[src/rtl/hazard_ctrl_unit.sv]
// Hazard control for the ID stage of the five-stage pipeline.
// Detects load-use hazards (ID vs EX), taken branches resolved in EX and
// jumps decoded in ID, drives the PC / IF-ID enables and the ID flush
// controls, and keeps saturating stall/flush event counters for debug.
module hazard_ctrl_unit #(
    parameter int i_size       = 32,
    parameter int FLUSH_CYCLES = 1,   // 1..3 cycles of wrong-path flush per taken branch
    parameter int CNT_W        = 16
) (
    input  logic              clk,
    input  logic              rst,               // asynchronous, active low
    input  logic [i_size-1:0] id_Instruction,
    input  logic              ex_memread,
    input  logic [4:0]        ex_rt,
    input  logic              ex_branch_taken,
    output logic              pc_write,
    output logic              if_id_write,
    output logic              if_flush,
    output logic              ID_flush_lw_stall,
    output logic              ID_flush_branch,
    output logic [CNT_W-1:0]  stall_count,
    output logic [CNT_W-1:0]  flush_count
);

    localparam logic [5:0] OP_RTYPE = 6'd0;
    localparam logic [5:0] OP_LW    = 6'd1;
    localparam logic [5:0] OP_SW    = 6'd2;
    localparam logic [5:0] OP_BEQ   = 6'd3;
    localparam logic [5:0] OP_JUMP  = 6'd4;

    // The branch cycle itself is the first flush cycle, so the counter
    // covers only the extra cycles spent in BR_FLUSH.
    localparam logic [1:0] FCNT_LOAD   = 2'(FLUSH_CYCLES - 1);
    localparam bit         MULTI_FLUSH = (FLUSH_CYCLES > 1);

    localparam logic [CNT_W-1:0] CNT_ONE = {{(CNT_W-1){1'b0}}, 1'b1};
    localparam logic [CNT_W-1:0] CNT_MAX = {CNT_W{1'b1}};

    typedef enum logic [1:0] {
        RUN      = 2'd0,
        LW_STALL = 2'd1,
        BR_FLUSH = 2'd2
    } state_t;

    state_t           state_reg, state_next;
    logic [1:0]       fcnt_reg, fcnt_next;
    logic [CNT_W-1:0] stall_count_reg, flush_count_reg;
    logic             stall_inc, flush_inc;

    logic [5:0] id_opcode;
    logic [4:0] id_rs;
    logic [4:0] id_rt;
    logic       uses_rs;
    logic       uses_rt;
    logic       id_jump;
    logic       lu_hit;
    logic       unused_instr_bits;

    assign id_opcode = id_Instruction[31:26];
    assign id_rs     = id_Instruction[25:21];
    assign id_rt     = id_Instruction[20:16];
    assign id_jump   = (id_opcode == OP_JUMP);

    // The immediate / function field plays no part in hazard detection.
    assign unused_instr_bits = ^id_Instruction[15:0];

    // Which register fields the ID instruction actually reads; lw only reads
    // rs (rt is its destination), jump and undefined opcodes read nothing.
    always_comb begin
        uses_rs = 1'b0;
        uses_rt = 1'b0;
        case (id_opcode)
            OP_RTYPE, OP_SW, OP_BEQ: begin
                uses_rs = 1'b1;
                uses_rt = 1'b1;
            end
            OP_LW:   uses_rs = 1'b1;
            default: ;
        endcase
    end

    // $zero is never a real dependency, so ex_rt == 0 never stalls.
    assign lu_hit = ex_memread && (ex_rt != 5'd0) &&
                    ((uses_rs && (ex_rt == id_rs)) || (uses_rt && (ex_rt == id_rt)));

    // Next-state and same-cycle output decode; priority branch > load-use > jump.
    always_comb begin
        state_next        = state_reg;
        fcnt_next         = fcnt_reg;
        pc_write          = 1'b1;
        if_id_write       = 1'b1;
        if_flush          = 1'b0;
        ID_flush_lw_stall = 1'b0;
        ID_flush_branch   = 1'b0;
        stall_inc         = 1'b0;
        flush_inc         = 1'b0;

        case (state_reg)
            RUN, LW_STALL: begin
                // LW_STALL is a single cycle: the bubble already sits in EX,
                // so the load-use check is not repeated there.
                state_next = RUN;
                if (ex_branch_taken) begin
                    if_flush        = 1'b1;
                    ID_flush_branch = 1'b1;
                    flush_inc       = 1'b1;
                    if (MULTI_FLUSH) begin
                        state_next = BR_FLUSH;
                        fcnt_next  = FCNT_LOAD;
                    end
                end else if ((state_reg == RUN) && lu_hit) begin
                    pc_write          = 1'b0;
                    if_id_write       = 1'b0;
                    ID_flush_lw_stall = 1'b1;
                    stall_inc         = 1'b1;
                    state_next        = LW_STALL;
                end else if (id_jump) begin
                    // The jump itself proceeds; only the fetched slot is squashed.
                    if_flush  = 1'b1;
                    flush_inc = 1'b1;
                end
            end
            BR_FLUSH: begin
                // Wrong-path window: everything is squashed, new branches are
                // absorbed without reloading the window or counting.
                if_flush        = 1'b1;
                ID_flush_branch = 1'b1;
                fcnt_next       = fcnt_reg - 2'd1;
                if (fcnt_reg <= 2'd1) begin
                    state_next = RUN;
                    fcnt_next  = 2'd0;
                end
            end
            default: begin
                state_next = RUN;
                fcnt_next  = 2'd0;
            end
        endcase

        // Hold the pipeline empty for as long as reset is asserted.
        if (!rst) begin
            pc_write          = 1'b0;
            if_id_write       = 1'b0;
            if_flush          = 1'b1;
            ID_flush_lw_stall = 1'b0;
            ID_flush_branch   = 1'b1;
            stall_inc         = 1'b0;
            flush_inc         = 1'b0;
        end
    end

    // FSM state and flush-window counter.
    always_ff @(posedge clk or negedge rst) begin
        if (!rst) begin
            state_reg <= RUN;
            fcnt_reg  <= 2'd0;
        end else begin
            state_reg <= state_next;
            fcnt_reg  <= fcnt_next;
        end
    end

    // Saturating performance counters; they stick at all-ones.
    always_ff @(posedge clk or negedge rst) begin
        if (!rst) begin
            stall_count_reg <= '0;
            flush_count_reg <= '0;
        end else begin
            if (stall_inc && (stall_count_reg != CNT_MAX))
                stall_count_reg <= stall_count_reg + CNT_ONE;
            if (flush_inc && (flush_count_reg != CNT_MAX))
                flush_count_reg <= flush_count_reg + CNT_ONE;
        end
    end

    assign stall_count = stall_count_reg;
    assign flush_count = flush_count_reg;

endmodule

[config.mk]
export PLATFORM = ihp-sg13g2
export DESIGN_NAME = hazard_ctrl_unit
export DESIGN_NICKNAME = d
export VERILOG_FILES = /design/src/rtl/hazard_ctrl_unit.sv
export SDC_FILE = /design/constraint.sdc
export NUM_CORES = 1
export LEC_CHECK = 0
export CORE_MARGIN = 24
export CORE_UTILIZATION = 40
export DETAILED_ROUTE_END_ITERATION = 12
export DONT_BUFFER_PORTS = 1
export GPL_TIMING_DRIVEN = 0
export PLACE_DENSITY = 0.68
export SETUP_SLACK_MARGIN = 0.05
export SYNTH_ARGS = -nofsm -noshare
export SYNTH_HDL_FRONTEND = slang
export SYNTH_SLANG_ARGS = --single-unit
[constraint.sdc]
create_clock -name clk -period 2.2 [get_ports clk]
set_input_delay 0.11 -clock clk [delete_from_list [all_inputs] [get_ports clk]]
set_output_delay 0.11 -clock clk [all_outputs]
set_load 0.02 [all_outputs]
[ihp-sg13g2_excerpts/config.mk]
# From ihp-sg13g2/config.mk (excerpt)
# A value set with ?= is a default, which the design's own settings replace.
export DONT_USE_CELLS += \
sg13g2_lgcp_1 \
sg13g2_sighold \
sg13g2_slgcp_1 \
sg13g2_dfrbp_2
export IO_PLACER_V ?= Metal2
export IO_PLACER_H ?= Metal3
export MIN_ROUTING_LAYER    ?= Metal2
export MAX_ROUTING_LAYER    ?= Metal5
[ihp-sg13g2_excerpts/tech.lef]
# From ihp-sg13g2/lef/sg13g2_tech.lef (excerpt)
LAYER Metal1
  TYPE ROUTING ;
  DIRECTION HORIZONTAL ;
  PITCH 0.42 ;
  WIDTH 0.16 ;
END Metal1
LAYER Metal2
  TYPE ROUTING ;
  DIRECTION VERTICAL ;
  PITCH 0.48 ;
  WIDTH 0.20 ;
END Metal2
LAYER Metal3
  TYPE ROUTING ;
  DIRECTION HORIZONTAL ;
  PITCH 0.42 ;
  WIDTH 0.20 ;
END Metal3
LAYER Metal4
  TYPE ROUTING ;
  DIRECTION VERTICAL ;
  PITCH 0.48 ;
  WIDTH 0.20 ;
END Metal4
LAYER Metal5
  TYPE ROUTING ;
  DIRECTION HORIZONTAL ;
  PITCH 0.42 ;
  WIDTH 0.20 ;
END Metal5
# From ihp-sg13g2/lef/sg13g2_stdcell.lef (excerpt)
SITE CoreSite
  CLASS CORE ;
  SIZE 0.48 BY 3.78 ;
END CoreSite
[ihp-sg13g2_excerpts/setRC.tcl]
# From ihp-sg13g2/setRC.tcl (excerpt)
# kohm/um and pF/um, for estimates until the routed wires are extracted.
set_layer_rc -layer Metal2 -resistance 2.53519E-03 -capacitance 1.69121E-04
set_layer_rc -layer Metal3 -resistance 1.54329E-03 -capacitance 1.82832E-04
set_layer_rc -layer Metal4 -resistance 6.31424E-04 -capacitance 1.66454E-04
set_layer_rc -layer Metal5 -resistance 6.84051E-04 -capacitance 8.57431E-05
set_wire_rc -signal -resistance 2.07259E-03 -capacitance 1.73072E-04
set_wire_rc -clock -resistance 2.48603E-03 -capacitance 1.44812E-04
[ihp-sg13g2_excerpts/cells.lib]
/* Excerpt of the cell library that the flow read, with its values unchanged. Cells: for some kinds
   of gate, the type with the most total area after synthesis (run 1). Some cells of the worst setup
   path after layout (run 1) are included. Delay tables are given for some arcs of that path. Other
   cells, attributes and tables are omitted. */
/* ihp-sg13g2/lib/sg13g2_stdcell_typ_1p20V_25C.lib */
library (sg13g2_stdcell_typ_1p20V_25C) {
  delay_model : table_lookup;
  capacitive_load_unit (1,pf);
  leakage_power_unit : "1pW";
  time_unit : "1ns";
  voltage_unit : "1V";
  input_threshold_pct_fall : 50;
  input_threshold_pct_rise : 50;
  nom_temperature : 25;
  nom_voltage : 1.2;
  output_threshold_pct_fall : 50;
  output_threshold_pct_rise : 50;
  slew_lower_threshold_pct_fall : 20;
  slew_lower_threshold_pct_rise : 20;
  slew_upper_threshold_pct_fall : 80;
  slew_upper_threshold_pct_rise : 80;
  operating_conditions (sg13g2_stdcell_typ_1p20V_25C) {
    process : 1;
    temperature : 25;
    voltage : 1.2;
  }
  lu_table_template (TIMING_DELAY_7x7ds1) {
    variable_1 : input_net_transition;
    variable_2 : total_output_net_capacitance;
  }
  cell (sg13g2_dfrbpq_1) {
    area : 48.9888;
    cell_leakage_power : 510.516;
    pin (Q) {
      direction : "output";
      function : "IQ";
      max_capacitance : 0.3;
      timing () {
        related_pin : "CLK";
        timing_sense : non_unate;
        timing_type : rising_edge;
        cell_rise (TIMING_DELAY_7x7ds1) {
          index_1 ("0.0186, 0.0966, 0.174, 0.3294, 0.6408, 1.263, 2.5074");
          index_2 ("0.001, 0.0234, 0.039, 0.0648, 0.108, 0.18, 0.3");
          values ( \
            "0.156312, 0.221556, 0.264872, 0.336742, 0.456284, 0.655461, 0.98727", \
            "0.193883, 0.259702, 0.303134, 0.374646, 0.494267, 0.693571, 1.02603", \
            "0.219552, 0.28525, 0.328671, 0.400172, 0.519756, 0.718981, 1.05283", \
            "0.258003, 0.323679, 0.367198, 0.438686, 0.558207, 0.75734, 1.0894", \
            "0.313349, 0.378983, 0.422406, 0.494019, 0.613563, 0.812697, 1.14462", \
            "0.389671, 0.455303, 0.498808, 0.570266, 0.689911, 0.889149, 1.22102", \
            "0.492522, 0.55849, 0.601935, 0.673454, 0.793027, 0.992345, 1.32417" \
          );
        }
      }
    }
    pin (CLK) {
      direction : "input";
      capacitance : 0.00276968;
    }
    pin (D) {
      direction : "input";
      capacitance : 0.00141962;
    }
    pin (RESET_B) {
      direction : "input";
      capacitance : 0.00508666;
    }
    ff (IQ,IQN) {
      clear : "RESET_B'";
      clocked_on : "CLK";
      next_state : "D";
    }
  }
  cell (sg13g2_inv_1) {
    area : 5.4432;
    cell_leakage_power : 63.0032;
    pin (Y) {
      direction : "output";
      function : "!(A)";
      max_capacitance : 0.3;
    }
    pin (A) {
      direction : "input";
      capacitance : 0.00286745;
    }
  }
  cell (sg13g2_nand4_1) {
    area : 10.8864;
    cell_leakage_power : 91.5718;
    pin (Y) {
      direction : "output";
      function : "!(A*B*C*D)";
      max_capacitance : 0.3;
      timing () {
        related_pin : "D";
        timing_sense : negative_unate;
        timing_type : combinational;
        cell_fall (TIMING_DELAY_7x7ds1) {
          index_1 ("0.0186, 0.0966, 0.174, 0.3294, 0.6408, 1.263, 2.5074");
          index_2 ("0.001, 0.0234, 0.039, 0.0648, 0.108, 0.18, 0.3");
          values ( \
            "0.0829563, 0.26089, 0.383439, 0.585524, 0.924268, 1.4886, 2.429", \
            "0.108794, 0.289985, 0.412895, 0.615797, 0.954387, 1.51909, 2.45905", \
            "0.1265, 0.313436, 0.436884, 0.639755, 0.978807, 1.54337, 2.48389", \
            "0.15249, 0.354015, 0.480567, 0.684932, 1.02435, 1.58912, 2.53059", \
            "0.187634, 0.422377, 0.557601, 0.77073, 1.11463, 1.68012, 2.62139", \
            "0.228723, 0.531543, 0.685669, 0.918641, 1.28188, 1.86062, 2.80524", \
            "0.284925, 0.693449, 0.885356, 1.15815, 1.56272, 2.18255, 3.1595" \
          );
        }
      }
    }
    pin (A) {
      direction : "input";
      capacitance : 0.00287103;
    }
    pin (B) {
      direction : "input";
      capacitance : 0.00301034;
    }
    pin (C) {
      direction : "input";
      capacitance : 0.00302907;
    }
    pin (D) {
      direction : "input";
      capacitance : 0.00299934;
    }
  }
  cell (sg13g2_nor4_1) {
    area : 10.8864;
    cell_leakage_power : 99.7618;
    pin (Y) {
      direction : "output";
      function : "!(A+B+C+D)";
      max_capacitance : 0.3;
    }
    pin (A) {
      direction : "input";
      capacitance : 0.00298675;
    }
    pin (B) {
      direction : "input";
      capacitance : 0.003003;
    }
    pin (C) {
      direction : "input";
      capacitance : 0.00297233;
    }
    pin (D) {
      direction : "input";
      capacitance : 0.00283259;
    }
  }
  cell (sg13g2_or4_1) {
    area : 14.5152;
    pin (X) {
      direction : "output";
      function : "(A+B+C+D)";
      max_capacitance : 0.3;
      timing () {
        related_pin : "D";
        timing_sense : positive_unate;
        timing_type : combinational;
        cell_fall (TIMING_DELAY_7x7ds1) {
          index_1 ("0.0186, 0.0966, 0.174, 0.3294, 0.6408, 1.263, 2.5074");
          index_2 ("0.001, 0.0234, 0.039, 0.0648, 0.108, 0.18, 0.3");
          values ( \
            "0.140717, 0.227439, 0.269335, 0.331066, 0.429531, 0.590212, 0.856676", \
            "0.166576, 0.253652, 0.295168, 0.357419, 0.455544, 0.61642, 0.883114", \
            "0.190548, 0.278023, 0.319844, 0.382225, 0.48088, 0.641735, 0.908405", \
            "0.228767, 0.317814, 0.359922, 0.422907, 0.522306, 0.683671, 0.950641", \
            "0.28448, 0.377771, 0.420189, 0.482628, 0.582711, 0.744735, 1.0125", \
            "0.356484, 0.462667, 0.506908, 0.571073, 0.669032, 0.830473, 1.09893", \
            "0.458188, 0.582065, 0.629707, 0.696459, 0.79715, 0.960207, 1.22607" \
          );
        }
      }
    }
    pin (A) {
      direction : "input";
      capacitance : 0.00258785;
    }
    pin (B) {
      direction : "input";
      capacitance : 0.00249715;
    }
    pin (C) {
      direction : "input";
      capacitance : 0.00246439;
    }
    pin (D) {
      direction : "input";
      capacitance : 0.00238229;
    }
  }
  cell (sg13g2_xor2_1) {
    area : 14.5152;
    cell_leakage_power : 184.817;
    pin (X) {
      direction : "output";
      function : "(A^B)";
      max_capacitance : 0.3;
    }
    pin (A) {
      direction : "input";
      capacitance : 0.00574527;
    }
    pin (B) {
      direction : "input";
      capacitance : 0.00513561;
    }
  }
}
======== Yosys cells after proc, flatten, opt, wreduce, memory -nomap -nowiden ========
Index checks and enable logic that the tools add are counted.
cells by class
  add/sub/neg operators ................... 3
  mux-type cells .......................... 26
  reductions and logical operators ........ 14
  order comparisons ....................... 1
  multipliers ............................. 0
  equal/unequal tests ..................... 11
  divide/modulo/power cells ............... 0
  bitwise operators ....................... 0
  shift-type cells ........................ 0
operator list
  kind                                                                               number
  16-bit by 1-bit adder with 16-bit output (second input constant)                   2
  16-bit != test (second input constant)                                             2
  1-bit two-way mux                                                                  20
  6-bit by 2-bit == test with 1-bit output (second input constant)                   2
  5-bit == test                                                                      2
  2-bit one-hot mux with 2 select lines                                              2
  1-bit logical AND                                                                  7
  6-bit by 1-bit == test with 1-bit output (second input constant)                   1
  6-bit by 3-bit == test with 1-bit output (second input constant)                   1
  6-bit logical NOT                                                                  1
  5-bit nonzero test                                                                 1
  2-bit two-way mux                                                                  2
  1-bit one-hot mux with 2 select lines                                              2
  4-bit OR reduction                                                                 1
  3-bit OR reduction                                                                 1
  2-bit by 1-bit == test with 1-bit output (second input constant)                   1
  2-bit == test (second input constant)                                              1
  2-bit by 1-bit less-or-equal comparator with 1-bit output (second input constant)  1
  2-bit logical NOT                                                                  1
  2-bit != test (second input constant)                                              1
  2-bit OR reduction                                                                 1
  2-bit by 1-bit subtractor with 2-bit output (second input constant)                1
  1-bit logical OR                                                                   1
storage, ports and cells
  logic and storage cells ................. 59
  memories ................................ 0
  input port bits ......................... 41
  output and inout port bits .............. 37
  bits in writable memories ............... 0
  bits in latches ......................... 0
  register bits after elaboration ......... 36
  memory bits (read-only) ................. 0

======== Longest topological paths before layout ========
Gate-level depths: netlist (run 1).
  word-level depth ........................ 12
  depth in mapped cells ................... 7
  depth with buffers taken out ............ 5

======== Least setup slack after synthesis (run 1) ========
OpenSTA, ideal clock, no wires.
  path type ............................... register to register
  from .................................... reg stall_count_reg[1], in the netlist stall_count[1]
  to ...................................... reg stall_count_reg[14], in the netlist stall_count[14]
  path slack .............................. 851 ps
  clock period less this slack ............ 1349 ps
  arrival time ............................ 1226 ps
  path buffers ............................ 0
  data required time ...................... 2078 ps
  cell stages (with the launch flop) ...... 6
  path through ............................ dfrbpq_1 and4_1 nand4_1 or4_1 nor4_1 mux2_1
on the way
  cells in the longest elaborated chain, start to end .. 2
  elaborated cells between the ends (all ways) .. 3
  those cells by class .................... add/sub: 1; eq/ne: 1; reduce/logical: 1
ends and longest elaborated chain
  element                                                                                           line  RTL
  start: declaration                                                                                47    logic [CNT_W-1:0] stall_count_reg, flush_count_reg;
  start signal: assignment                                                                          170   stall_count_reg <= stall_count_reg + CNT_ONE;
  parallel branches: the longest is 2 deep, another holds 16-bit by 1-bit adder with 16-bit output  n/a
Several ways; the timed one is not identified.
A chain may end at the register's enable or synchronous reset.

======== Worst setup path after layout (run 1) ========
  from .................................... reg stall_count_reg[3], in the netlist stall_count[3]
  to ...................................... reg stall_count_reg[14], in the netlist stall_count[14]
Same word-level chain as after synthesis.

======== Cells and area after synthesis (run 1), for the excerpt's cell types ========
instances and area
  cell                           number  total area (um^2)
  dfrbpq_1                       33      1616.6
  xor2_1                         22      319.3
  nor4_1                         18      196.0
  nand4_1                        9       98.0
  inv_1                          14      76.2
  or4_1                          2       29.0
  types not in the excerpt (19)  85      856.3
  total                          183     3191.5

======== Cell delays on the worst setup path of the routed design (run 1) ========
Extracted parasitics: loads include the wires, and delays are computed at the effective capacitance, not at the whole load.
launch
  path type ............................... register to register
  clock arrival at the launching flip-flop .. 0.2150 ns
arc by arc
  cell      timing arc  edges         wire delay to the input (ns)  input slew (ns)  fanout  load capacitance (pF)  cell delay (ns)
  dfrbpq_1  CLK to Q    rise to rise  0.0000                        0.0367           4       0.0408                 0.2784
  and4_1    D to X      rise to rise  0.0004                        0.1703           2       0.0094                 0.2186
  nand4_1   D to Y      rise to fall  0.0001                        0.0632           6       0.0261                 0.2986
  or4_1     D to X      fall to fall  0.0006                        0.3153           4       0.0182                 0.2933
  nor4_1    D to Y      fall to rise  0.0002                        0.0966           1       0.0056                 0.1517
  mux2_1    S to X      rise to fall  0.0000                        0.1577           1       0.0028                 0.1939
at the end point
  arrival time ............................ 1.6508 ns
  data required time ...................... 2.3056 ns
  path slack .............................. 0.6548 ns

==> flow_metrics.tcl, run 1 <==
set metrics [dict create \
    rsz0062_at_grt "false" \
    min_period_ns 1.55 \
    first_iter_violations 50 \
    h-tree-depth 3 \
    die_w_um 137 \
    fin_crit_sh 0.702 \
    vias_per_cell 6.16 \
    yosys.area.top_type "dfrbpq_1" \
    drv_fanout 1 \
    fin_skew_ns 0.00429 \
    synth_ff_type "dfrbpq_1" \
    synthCells 183 \
    drive_above_1_share 0.0529 \
    grt_pass1_vias 1390 \
    p_per_area_nw_per_um2 384 \
    grt_use_total 0.0495 \
    num_antenna_cells 0 \
    critPathRequiredTime_ns 2.31 \
    netlist_area_um2 3190 \
    ios 78 \
    drc 0 \
    setup_slack_ns 0.655 \
    antenna_found_initial 0 \
    hold_viol_final 0 \
    wl_metal2_mm 3.74 \
    fmax_mhz 647 \
    critical_path_arrival_ns 1.65 \
    die-area_um2 18900 \
    cap_viol_max_count 0 \
    pre_cts_ws_ns 0.623 \
    num_vias 1281 \
    cts_made_buffers 9 \
    cts_buffer_depth 2 \
    p_leak_nw 259 \
    endpoint_kind "register" \
    clock_latency_ns 0.22 \
    port_buffers 0 \
    synth_top_area_share 0.507 \
    gp_congestion 0.532 \
    synth_area_leaders "dfrbpq_1 (51%), xor2_1 (10%), xnor2_1 (6.4%)" \
    failed_checks "fanout limit" \
    setup_violations 0 \
    drv_slew 0 \
    worst_pin_slew_ns 0.416 \
    cts_setup_buffers 0 \
    cts_tree "done" \
    first_pass_iters 4 \
    final_nets 244 \
    vdd_drop_max_uv 2240 \
    slew-limit-headroom 0.834 \
    grt-ovfl-total 0 \
    ant_nets 0 \
    criticalPathCategory "register to register" \
    die_h_um 137 \
    hold_path.class "primary input to register" \
    ys_warn_count 1 \
    n_tap_cell 0 \
    path_max_fanout 6 \
    place_hpwl_mm 4.98 \
    cts_root_buf "buf_4" \
    syn_avg_cell_area_um2 17.4 \
    areaGrowthSynthToFinish_pct 8.19 \
    grt_pass1_wl_mm 10.2 \
    yosysMostFrequentCell "dfrbpq_1" \
    clock-sinks 33 \
    dr_wl_metal4_um 19 \
    core_um2 7420 \
    synth_seq_cells 33 \
    yosysUniqueCellTypes 25 \
    wire_per_inst_um 31.4 \
    wl_metal3_mm 2.78 \
    cts.clk_slew.worst_paths_ns 0.04 \
    status "complete, but fails checks" \
    synth.cells.most_frequent "dfrbpq_1 (33), xor2_1 (22), nor4_1 (18)" \
    start_util 0.430 \
    grt_max_degree 18 \
    start_kind "register" \
    synth_seq_area_share 0.507 \
    syn-num-nets 224 \
    row_count 22 \
    finalSetupTns_ns 0 \
    drt_wl_total_mm 6.54 \
]
-- report_power, final --
| group | switching [mW] | total, mW | internal, mW |
|---|---|---|---|
| Sequential | 0.0836 | 0.950 | 0.866 |
| Clock | 0.141 | 0.300 | 0.159 |
| Combinational | 0.0365 | 0.0772 | 0.0407 |
-- cells by family (layout without fill, tap and decap cells) --
kind of cell              after synthesis  count (layout)  share of synthesized area
xor gates and xnor gates               36              36                      0.164
AOI/OAI and AO/OA                       7               7                     0.0250
DFF                                    33              33                      0.507
muxes                                   2               2                     0.0114
buffers and inverters                  21              46                     0.0409
and+or+nand+nor                        84              84                      0.252
-- critical path, cell delays in order (launching register included) --
cell and delay (ns):
dfrbpq_1 0.28, and4_1 0.22, nand4_1 0.30, or4_1 0.29, nor4_1 0.15, mux2_1 0.19
-- per-stage QoR --
step | instance area [um2] | hold slack [ns] | instances | power, mW | util
after floorplan | 3190 | 0.207 | 183 | 1.00 | -
after global placement | 3190 | 0.225 | 183 | 1.03 | 0.430
after detailed placement | 3220 | 0.226 | 187 | 1.03 | 0.434
after CTS | 3440 | 0.163 | 206 | 1.35 | 0.463
after global routing | 3450 | 0.188 | 208 | 1.39 | 0.465
final | 3450 | 0.174 | 208 | 1.33 | 0.465
-- area by class of cell --
type	count	area (um2)
flip-flops and latches	33	1620
fillers	449	3970
multi-input cells	129	1440
inverters	14	76.2
plain buffers	7	54.4
clock buffers	9	131
clock inverters	7	38.1
repair buffers	9	92.5
-- final timing paths --
path,from,to,slack (ns),cells after the start
hold reg to reg,flush_count[3],flush_count[3],0.36,1
setup reg to reg,stall_count[3],stall_count[14],0.65,5
max in group asynchronous,rst,stall_count[3],1.21,3
min in group asynchronous,rst,stall_count[5],0.41,1
setup / recovery,stall_count[3],stall_count[14],0.65,5
hold / removal,ex_memread,state_reg[0],0.17,3
-- what timing repair did --
item	CTS	global route
endpoints found under the hold margin	17	0
resized for setup	0	0
hold buffers	3	0
-- routing by layer --
metal / share of wire / up-vias / track usage
Metal5: 0 / - / 0
Metal4: 0.0029 / 0 / 0
Metal3: 0.42 / 6 / 0.0775
Metal2: 0.57 / 562 / 0.126
Metal1: - / 713 / -
-- cell usage in the layout, fill, tap and decap left out, drive strengths merged --
cell / count
a22oi: 2
a21o: 2
or4: 2
a21oi: 1
or2: 4
nor2: 11
nor4: 18
xnor2: 14
nand3: 8
nor2b: 3
dfrbpq: 33
and4: 3
nor3: 12
a221oi: 1
nand2: 9
xor2: 22
and2: 2
o21ai: 1
inv: 21
buf: 22
nand2b: 2
mux2: 2
dlygate4sd3: 3
or3: 1
nand4: 9
Power figures use the tool's default switching activity.
==> run 2, diff against run 1 <==
Settings changed: PLACE_DENSITY 0.68 to 0.7.
Clock period 2.2 ns to 1.34 ns, I/O delays scaled along.
==> flow_metrics.tcl, run 2 (synthesis results as in run 1) <==
set metrics [dict create \
    n_fill_cell 426 \
    cap_viol_max_count 0 \
    hold_start "ex_memread" \
    start_util 0.430 \
    path_max_fanout 5 \
    cts.clk_slew.worst_paths_ns 0.04 \
    antenna_found_initial 0 \
    place_hpwl_mm 5.13 \
    worstPathCellList "and4_1 -> nand4_1 -> or4_1 -> nor3_1 -> xnor2_1" \
    die_w_um 137 \
    final_nets 263 \
    ant_nets 0 \
    final_cell_mix "buf_1 (24), xor2_1 (22), inv_1 (21)" \
    critPathRequiredTime_ns 1.43 \
    slowest_stage "or4_1" \
    r2r_start "stall_count[1]" \
    status "complete, but fails checks" \
    drt_wl_total_mm 7.16 \
    wire_per_inst_um 31.5 \
    port_buffers 0 \
    num_antenna_cells 0 \
    drc 0 \
    hold_depth 3 \
    first_pass_iters 4 \
    r2r_end "stall_count[11]" \
    rsz0062_at_grt "true" \
    cpPeakStageDelay_ns 0.30 \
    finalNonFillerCells 227 \
    rrSetupSlack_ns -0.01 \
    clock_latency_ns 0.22 \
    vias_per_cell 6.22 \
    start_kind "register" \
    slew-limit-headroom 0.861 \
    criticalPathCategory "register to register" \
    fmax_mhz 739 \
    p_per_area_nw_per_um2 578 \
    cts_root_buf "buf_4" \
    wl_metal3_mm 3.40 \
    dp.cells 187 \
    fin_crit_sh 1.01 \
    vdd_drop_max_uv 10600 \
    grt_pass1_wl_mm 10.7 \
    n_tap_cell 0 \
    failed_checks "setup timing" \
    clock-sinks 33 \
    areaGrowthSynthToFinish_pct 20.9 \
    critical_path_arrival_ns 1.45 \
    grt_max_degree 34 \
    drv_slew 0 \
    drv_fanout 0 \
    cts_made_buffers 9 \
    crit_buf_inv 0 \
    ios 78 \
    die-area_um2 18900 \
    row_count 22 \
    layout_commonest_cell "buf_1" \
    first_iter_violations 69 \
    setup_violations 2 \
    hold_path.class "primary input to register" \
    cpLargestDelayFamily "simple AND/OR/NAND/NOR gates" \
    die_h_um 137 \
    worst_pin_slew_ns 0.349 \
    grt_use_total 0.0513 \
    hold_viol_final 0 \
    grt_pass1_vias 1511 \
    h-tree-depth 3 \
    cts_buffer_depth 2 \
    cts_tree "done" \
    num_vias 1412 \
    pre_cts_ws_ns -0.191 \
    setup_slack_ns -0.0132 \
    core_um2 7420 \
    reg2reg_depth 5 \
    drive_above_1_share 0.251 \
    grt-ovfl-total 0 \
    p_leak_nw 239 \
    wl_metal2_mm 3.70 \
    dr_wl_metal4_um 55 \
    whs_endpoint "state_reg[0]" \
    fin_skew_ns 0.00367 \
    finalSetupTns_ns -0.0210 \
    gp_congestion 0.606 \
    endpoint_kind "register" \
    min_period_ns 1.35 \
]
==> run 2: changes by cell type in the layout (fill, tap and decap cells not counted), sizes merged <==
cell         delta
buf            +21
dlygate4sd3     -2
==> run 2: metal layers <==
| layer | global-route usage | up-vias | share of wire |
|---|---|---|---|
| Metal5 | 0 | - | 0 |
| Metal2 | 0.123 | 652 | 0.52 |
| Metal4 | 0 | 0 | 0.0077 |
| Metal1 | - | 746 | - |
| Metal3 | 0.0858 | 14 | 0.48 |
==> run 2: how the worst max path moves through the flow <==
| stage | start | endpoint | cells after the start |
|---|---|---|---|
| after detailed placement | stall_count[3] | stall_count[11] | 5 |
| after global routing | stall_count[1] | stall_count[11] | 5 |
| final | stall_count[1] | stall_count[11] | 5 |
| after global placement | stall_count[1] | stall_count[11] | 5 |
| after CTS | stall_count[3] | stall_count[14] | 5 |
| after floorplan | stall_count[3] | stall_count[14] | 5 |
==> run 2: layout make-up <==
| cell class | instances | area, um2 | share of cell area |
|---|---|---|---|
| Inverter | 14 | 76.2 | 0.0197 |
| Timing Repair Buffer | 30 | 281 | 0.0729 |
| Multi-Input combinational cell | 129 | 1640 | 0.425 |
| Clock inverter | 7 | 38.1 | 0.00987 |
| Sequential cell | 33 | 1650 | 0.427 |
| Clock buffer | 9 | 131 | 0.0339 |
| Buffer | 5 | 43.5 | 0.0113 |
==> run 2: stage by stage <==
| step | util | instance area, um2 | hold WS (ns) | power (mW) |
|---|---|---|---|---|
| 2_1_floorplan | - | 3230 | 0.164 | 1.65 |
| 3_3_place_gp | 0.435 | 3230 | 0.187 | 1.69 |
| 3_5_place_dp | 0.439 | 3260 | 0.187 | 1.70 |
| 4_1_cts | 0.486 | 3610 | 0.123 | 2.24 |
| 5_1_grt | 0.520 | 3860 | 0.115 | 2.32 |
| 6_report | 0.520 | 3860 | 0.116 | 2.23 |
==> run 2: tightest hold or removal path: stages <==
cell	delay, ns
nand4_1	0.05
or2_1	0.11
nor2_1	0.06
==> run 2: repair_timing <==
| item | in CTS | in global routing |
|---|---|---|
| pin swaps | 9 | 16 |
| endpoints found under the setup margin | 24 | 24 |
| hold buffers | 1 | 0 |
| endpoints found under the hold margin | 33 | 0 |
| setup buffers | 9 | 11 |
| resized for setup | 17 | 24 |
==> run 2: power by group <==
group          total (mW)  internal [mW]  switching, mW
sequential           1.58           1.44          0.141
clock               0.511          0.261          0.249
combinational       0.140         0.0729         0.0676
==> run 3, diff against run 2 <==
Settings changed: PLACE_DENSITY 0.7 to 0.68.
Clock period 1.34 ns to 1.3 ns, I/O delays scaled along.
==> flow_metrics.tcl, run 3 (synthesis results as in run 1) <==
set metrics [dict create \
    status "complete, but fails checks" \
    failed_checks "setup timing" \
    h-tree-depth 3 \
    switchingPower_mw 0.481 \
    cpPeakStageDelay_ns 0.28 \
    setup_violations 2 \
    row_count 22 \
    cts_made_buffers 9 \
    p_leak_nw 240 \
    cts_tree "done" \
    gp_congestion 0.588 \
    busiest_layer "Metal2" \
    final_cell_mix "buf_1 (25), xor2_1 (22), inv_1 (21)" \
    p_comb_frac 0.065 \
    reg2reg_depth 5 \
    final_nets 262 \
    worstPathCellList "and4_1 -> nand4_1 -> or4_1 -> nor4_2 -> xor2_1" \
    critical_path_arrival_ns 1.41 \
    drc 0 \
    grt_max_degree 34 \
    metal3_usage 0.0786 \
    first_pass_iters 4 \
    first_iter_violations 112 \
    metal4_usage 0 \
    die-area_um2 18900 \
    die_h_um 137 \
    slew-limit-headroom 0.905 \
    p_int_mw 1.83 \
    criticalPathCategory "register to register" \
    whs_endpoint "state_reg[0]" \
    fin_skew_ns 0.00381 \
    core_um2 7420 \
    place_hpwl_mm 5.01 \
    start_util 0.430 \
    cts_buffer_depth 2 \
    cpLargestDelayFamily "simple AND/OR/NAND/NOR gates" \
    ios 78 \
    drive_above_1_share 0.248 \
    hold_depth 3 \
    n_tap_cell 0 \
    vias_per_cell 6.57 \
    endpoint_kind "register" \
    critPathRequiredTime_ns 1.40 \
    multi_input_area_um2 1640 \
    seqPwrFrac 0.706 \
    clock_latency_ns 0.22 \
    die_w_um 137 \
    p_per_area_nw_per_um2 595 \
    finalNonFillerCells 226 \
    cap_viol_max_count 0 \
    num_antenna_cells 0 \
    min_period_ns 1.30 \
    crit_buf_inv 0 \
    ant_nets 0 \
    num_vias 1484 \
    rrSetupSlack_ns -0.001 \
    setup_slack_ns -0.00130 \
    grt_use_total 0.0508 \
    fin_crit_sh 1.00 \
    worst_pin_slew_ns 0.239 \
    drv_fanout 0 \
    clockPowerShare 0.229 \
    n_fill_cell 410 \
    port_buffers 0 \
    hold_path.class "primary input to register" \
    cts_root_buf "buf_4" \
    rsz0062_at_grt "true" \
    fmax_mhz 768 \
    wire_per_inst_um 32.4 \
    vdd_drop_max_uv 6120 \
    layout_commonest_cell "buf_1" \
    grt_pass1_vias 1508 \
    antenna_found_initial 0 \
    grt_pass1_wl_mm 10.4 \
    grt-ovfl-total 0 \
    start_kind "register" \
    hold_start "ex_memread" \
    slowest_stage "or4_1" \
    hold_ws_ns 0.117 \
    metal2_usage 0.131 \
    areaGrowthSynthToFinish_pct 21.7 \
    ff_latch_area_um2 1650 \
    path_max_fanout 5 \
    hold_viol_final 0 \
    switching_share 0.208 \
    power_mw 2.31 \
    clock-sinks 33 \
    cts.clk_slew.worst_paths_ns 0.04 \
    drv_slew 0 \
    dp.cells 187 \
    drt_wl_total_mm 7.33 \
    r2r_end "stall_count[12]" \
    r2r_start "stall_count[1]" \
]
==> run 3: final cells by class <==
| type | count | share of cell area |
|---|---|---|
| Timing Repair Buffer | 29 | 0.0715 |
| Buffer | 5 | 0.0187 |
| Sequential cell | 33 | 0.424 |
| Inverter | 14 | 0.0196 |
| Clock inverter | 7 | 0.00981 |
| Clock buffer | 9 | 0.0336 |
| Multi-Input combinational cell | 129 | 0.423 |
==> run 3: worst register-to-register path: stages, from the launching register on <==
cell      delay [ns]
dfrbpq_2        0.25
and4_1          0.19
nand4_1         0.17
or4_1           0.28
nor4_2          0.18
xor2_1          0.12
==> run 3: power groups by stage <==
stage	logic, mW	registers, mW	clock network (mW)
6_report	0.150	1.63	0.529
5_1_grt	0.168	1.65	0.591
4_1_cts	0.138	1.63	0.540
3_5_place_dp	0.113	1.64	0
3_3_place_gp	0.108	1.64	0
2_1_floorplan	0.0975	1.60	0
==> run 3: per-stage QoR <==
stage               utilization  setup TNS (ns)  worst slack, ns  instance area, um2
floorplan                     -         -0.0536          -0.0300                3250
global placement          0.437           -1.38           -0.215                3250
detailed placement        0.441           -2.29           -0.191                3270
CTS                       0.501         -0.0258          -0.0191                3720
global route              0.523          -0.472          -0.0757                3880
finish                    0.523        -0.00230         -0.00130                3880
==> run 3: layer usage <==
layer   wire (um)  vias to the layer above
Metal5          0                        -
Metal4        155                        0
Metal3       3220                       40
Metal2       3950                      697
Metal1          -                      747
==> run 3: repair_timing <==
| action | in CTS | in global routing |
|---|---|---|
| setup endpoints to repair | 28 | 29 |
| pin swaps | 15 | 18 |
| hold buffers | 1 | 0 |
| resized for setup | 31 | 9 |
| setup buffers | 12 | 8 |
| hold endpoints to repair | 33 | 0 |
==> run 3: worst max path at each step <==
stage	startpoint	endpoint	slack, ns	depth (start not counted)
finish	stall_count[1]	stall_count[12]	-0.001	5
global placement	stall_count[1]	stall_count[11]	-0.22	5
floorplan	stall_count[3]	stall_count[14]	-0.03	5
global route	stall_count[3]	stall_count[12]	-0.08	5
CTS	stall_count[3]	stall_count[14]	-0.02	5
detailed placement	stall_count[3]	stall_count[11]	-0.19	5
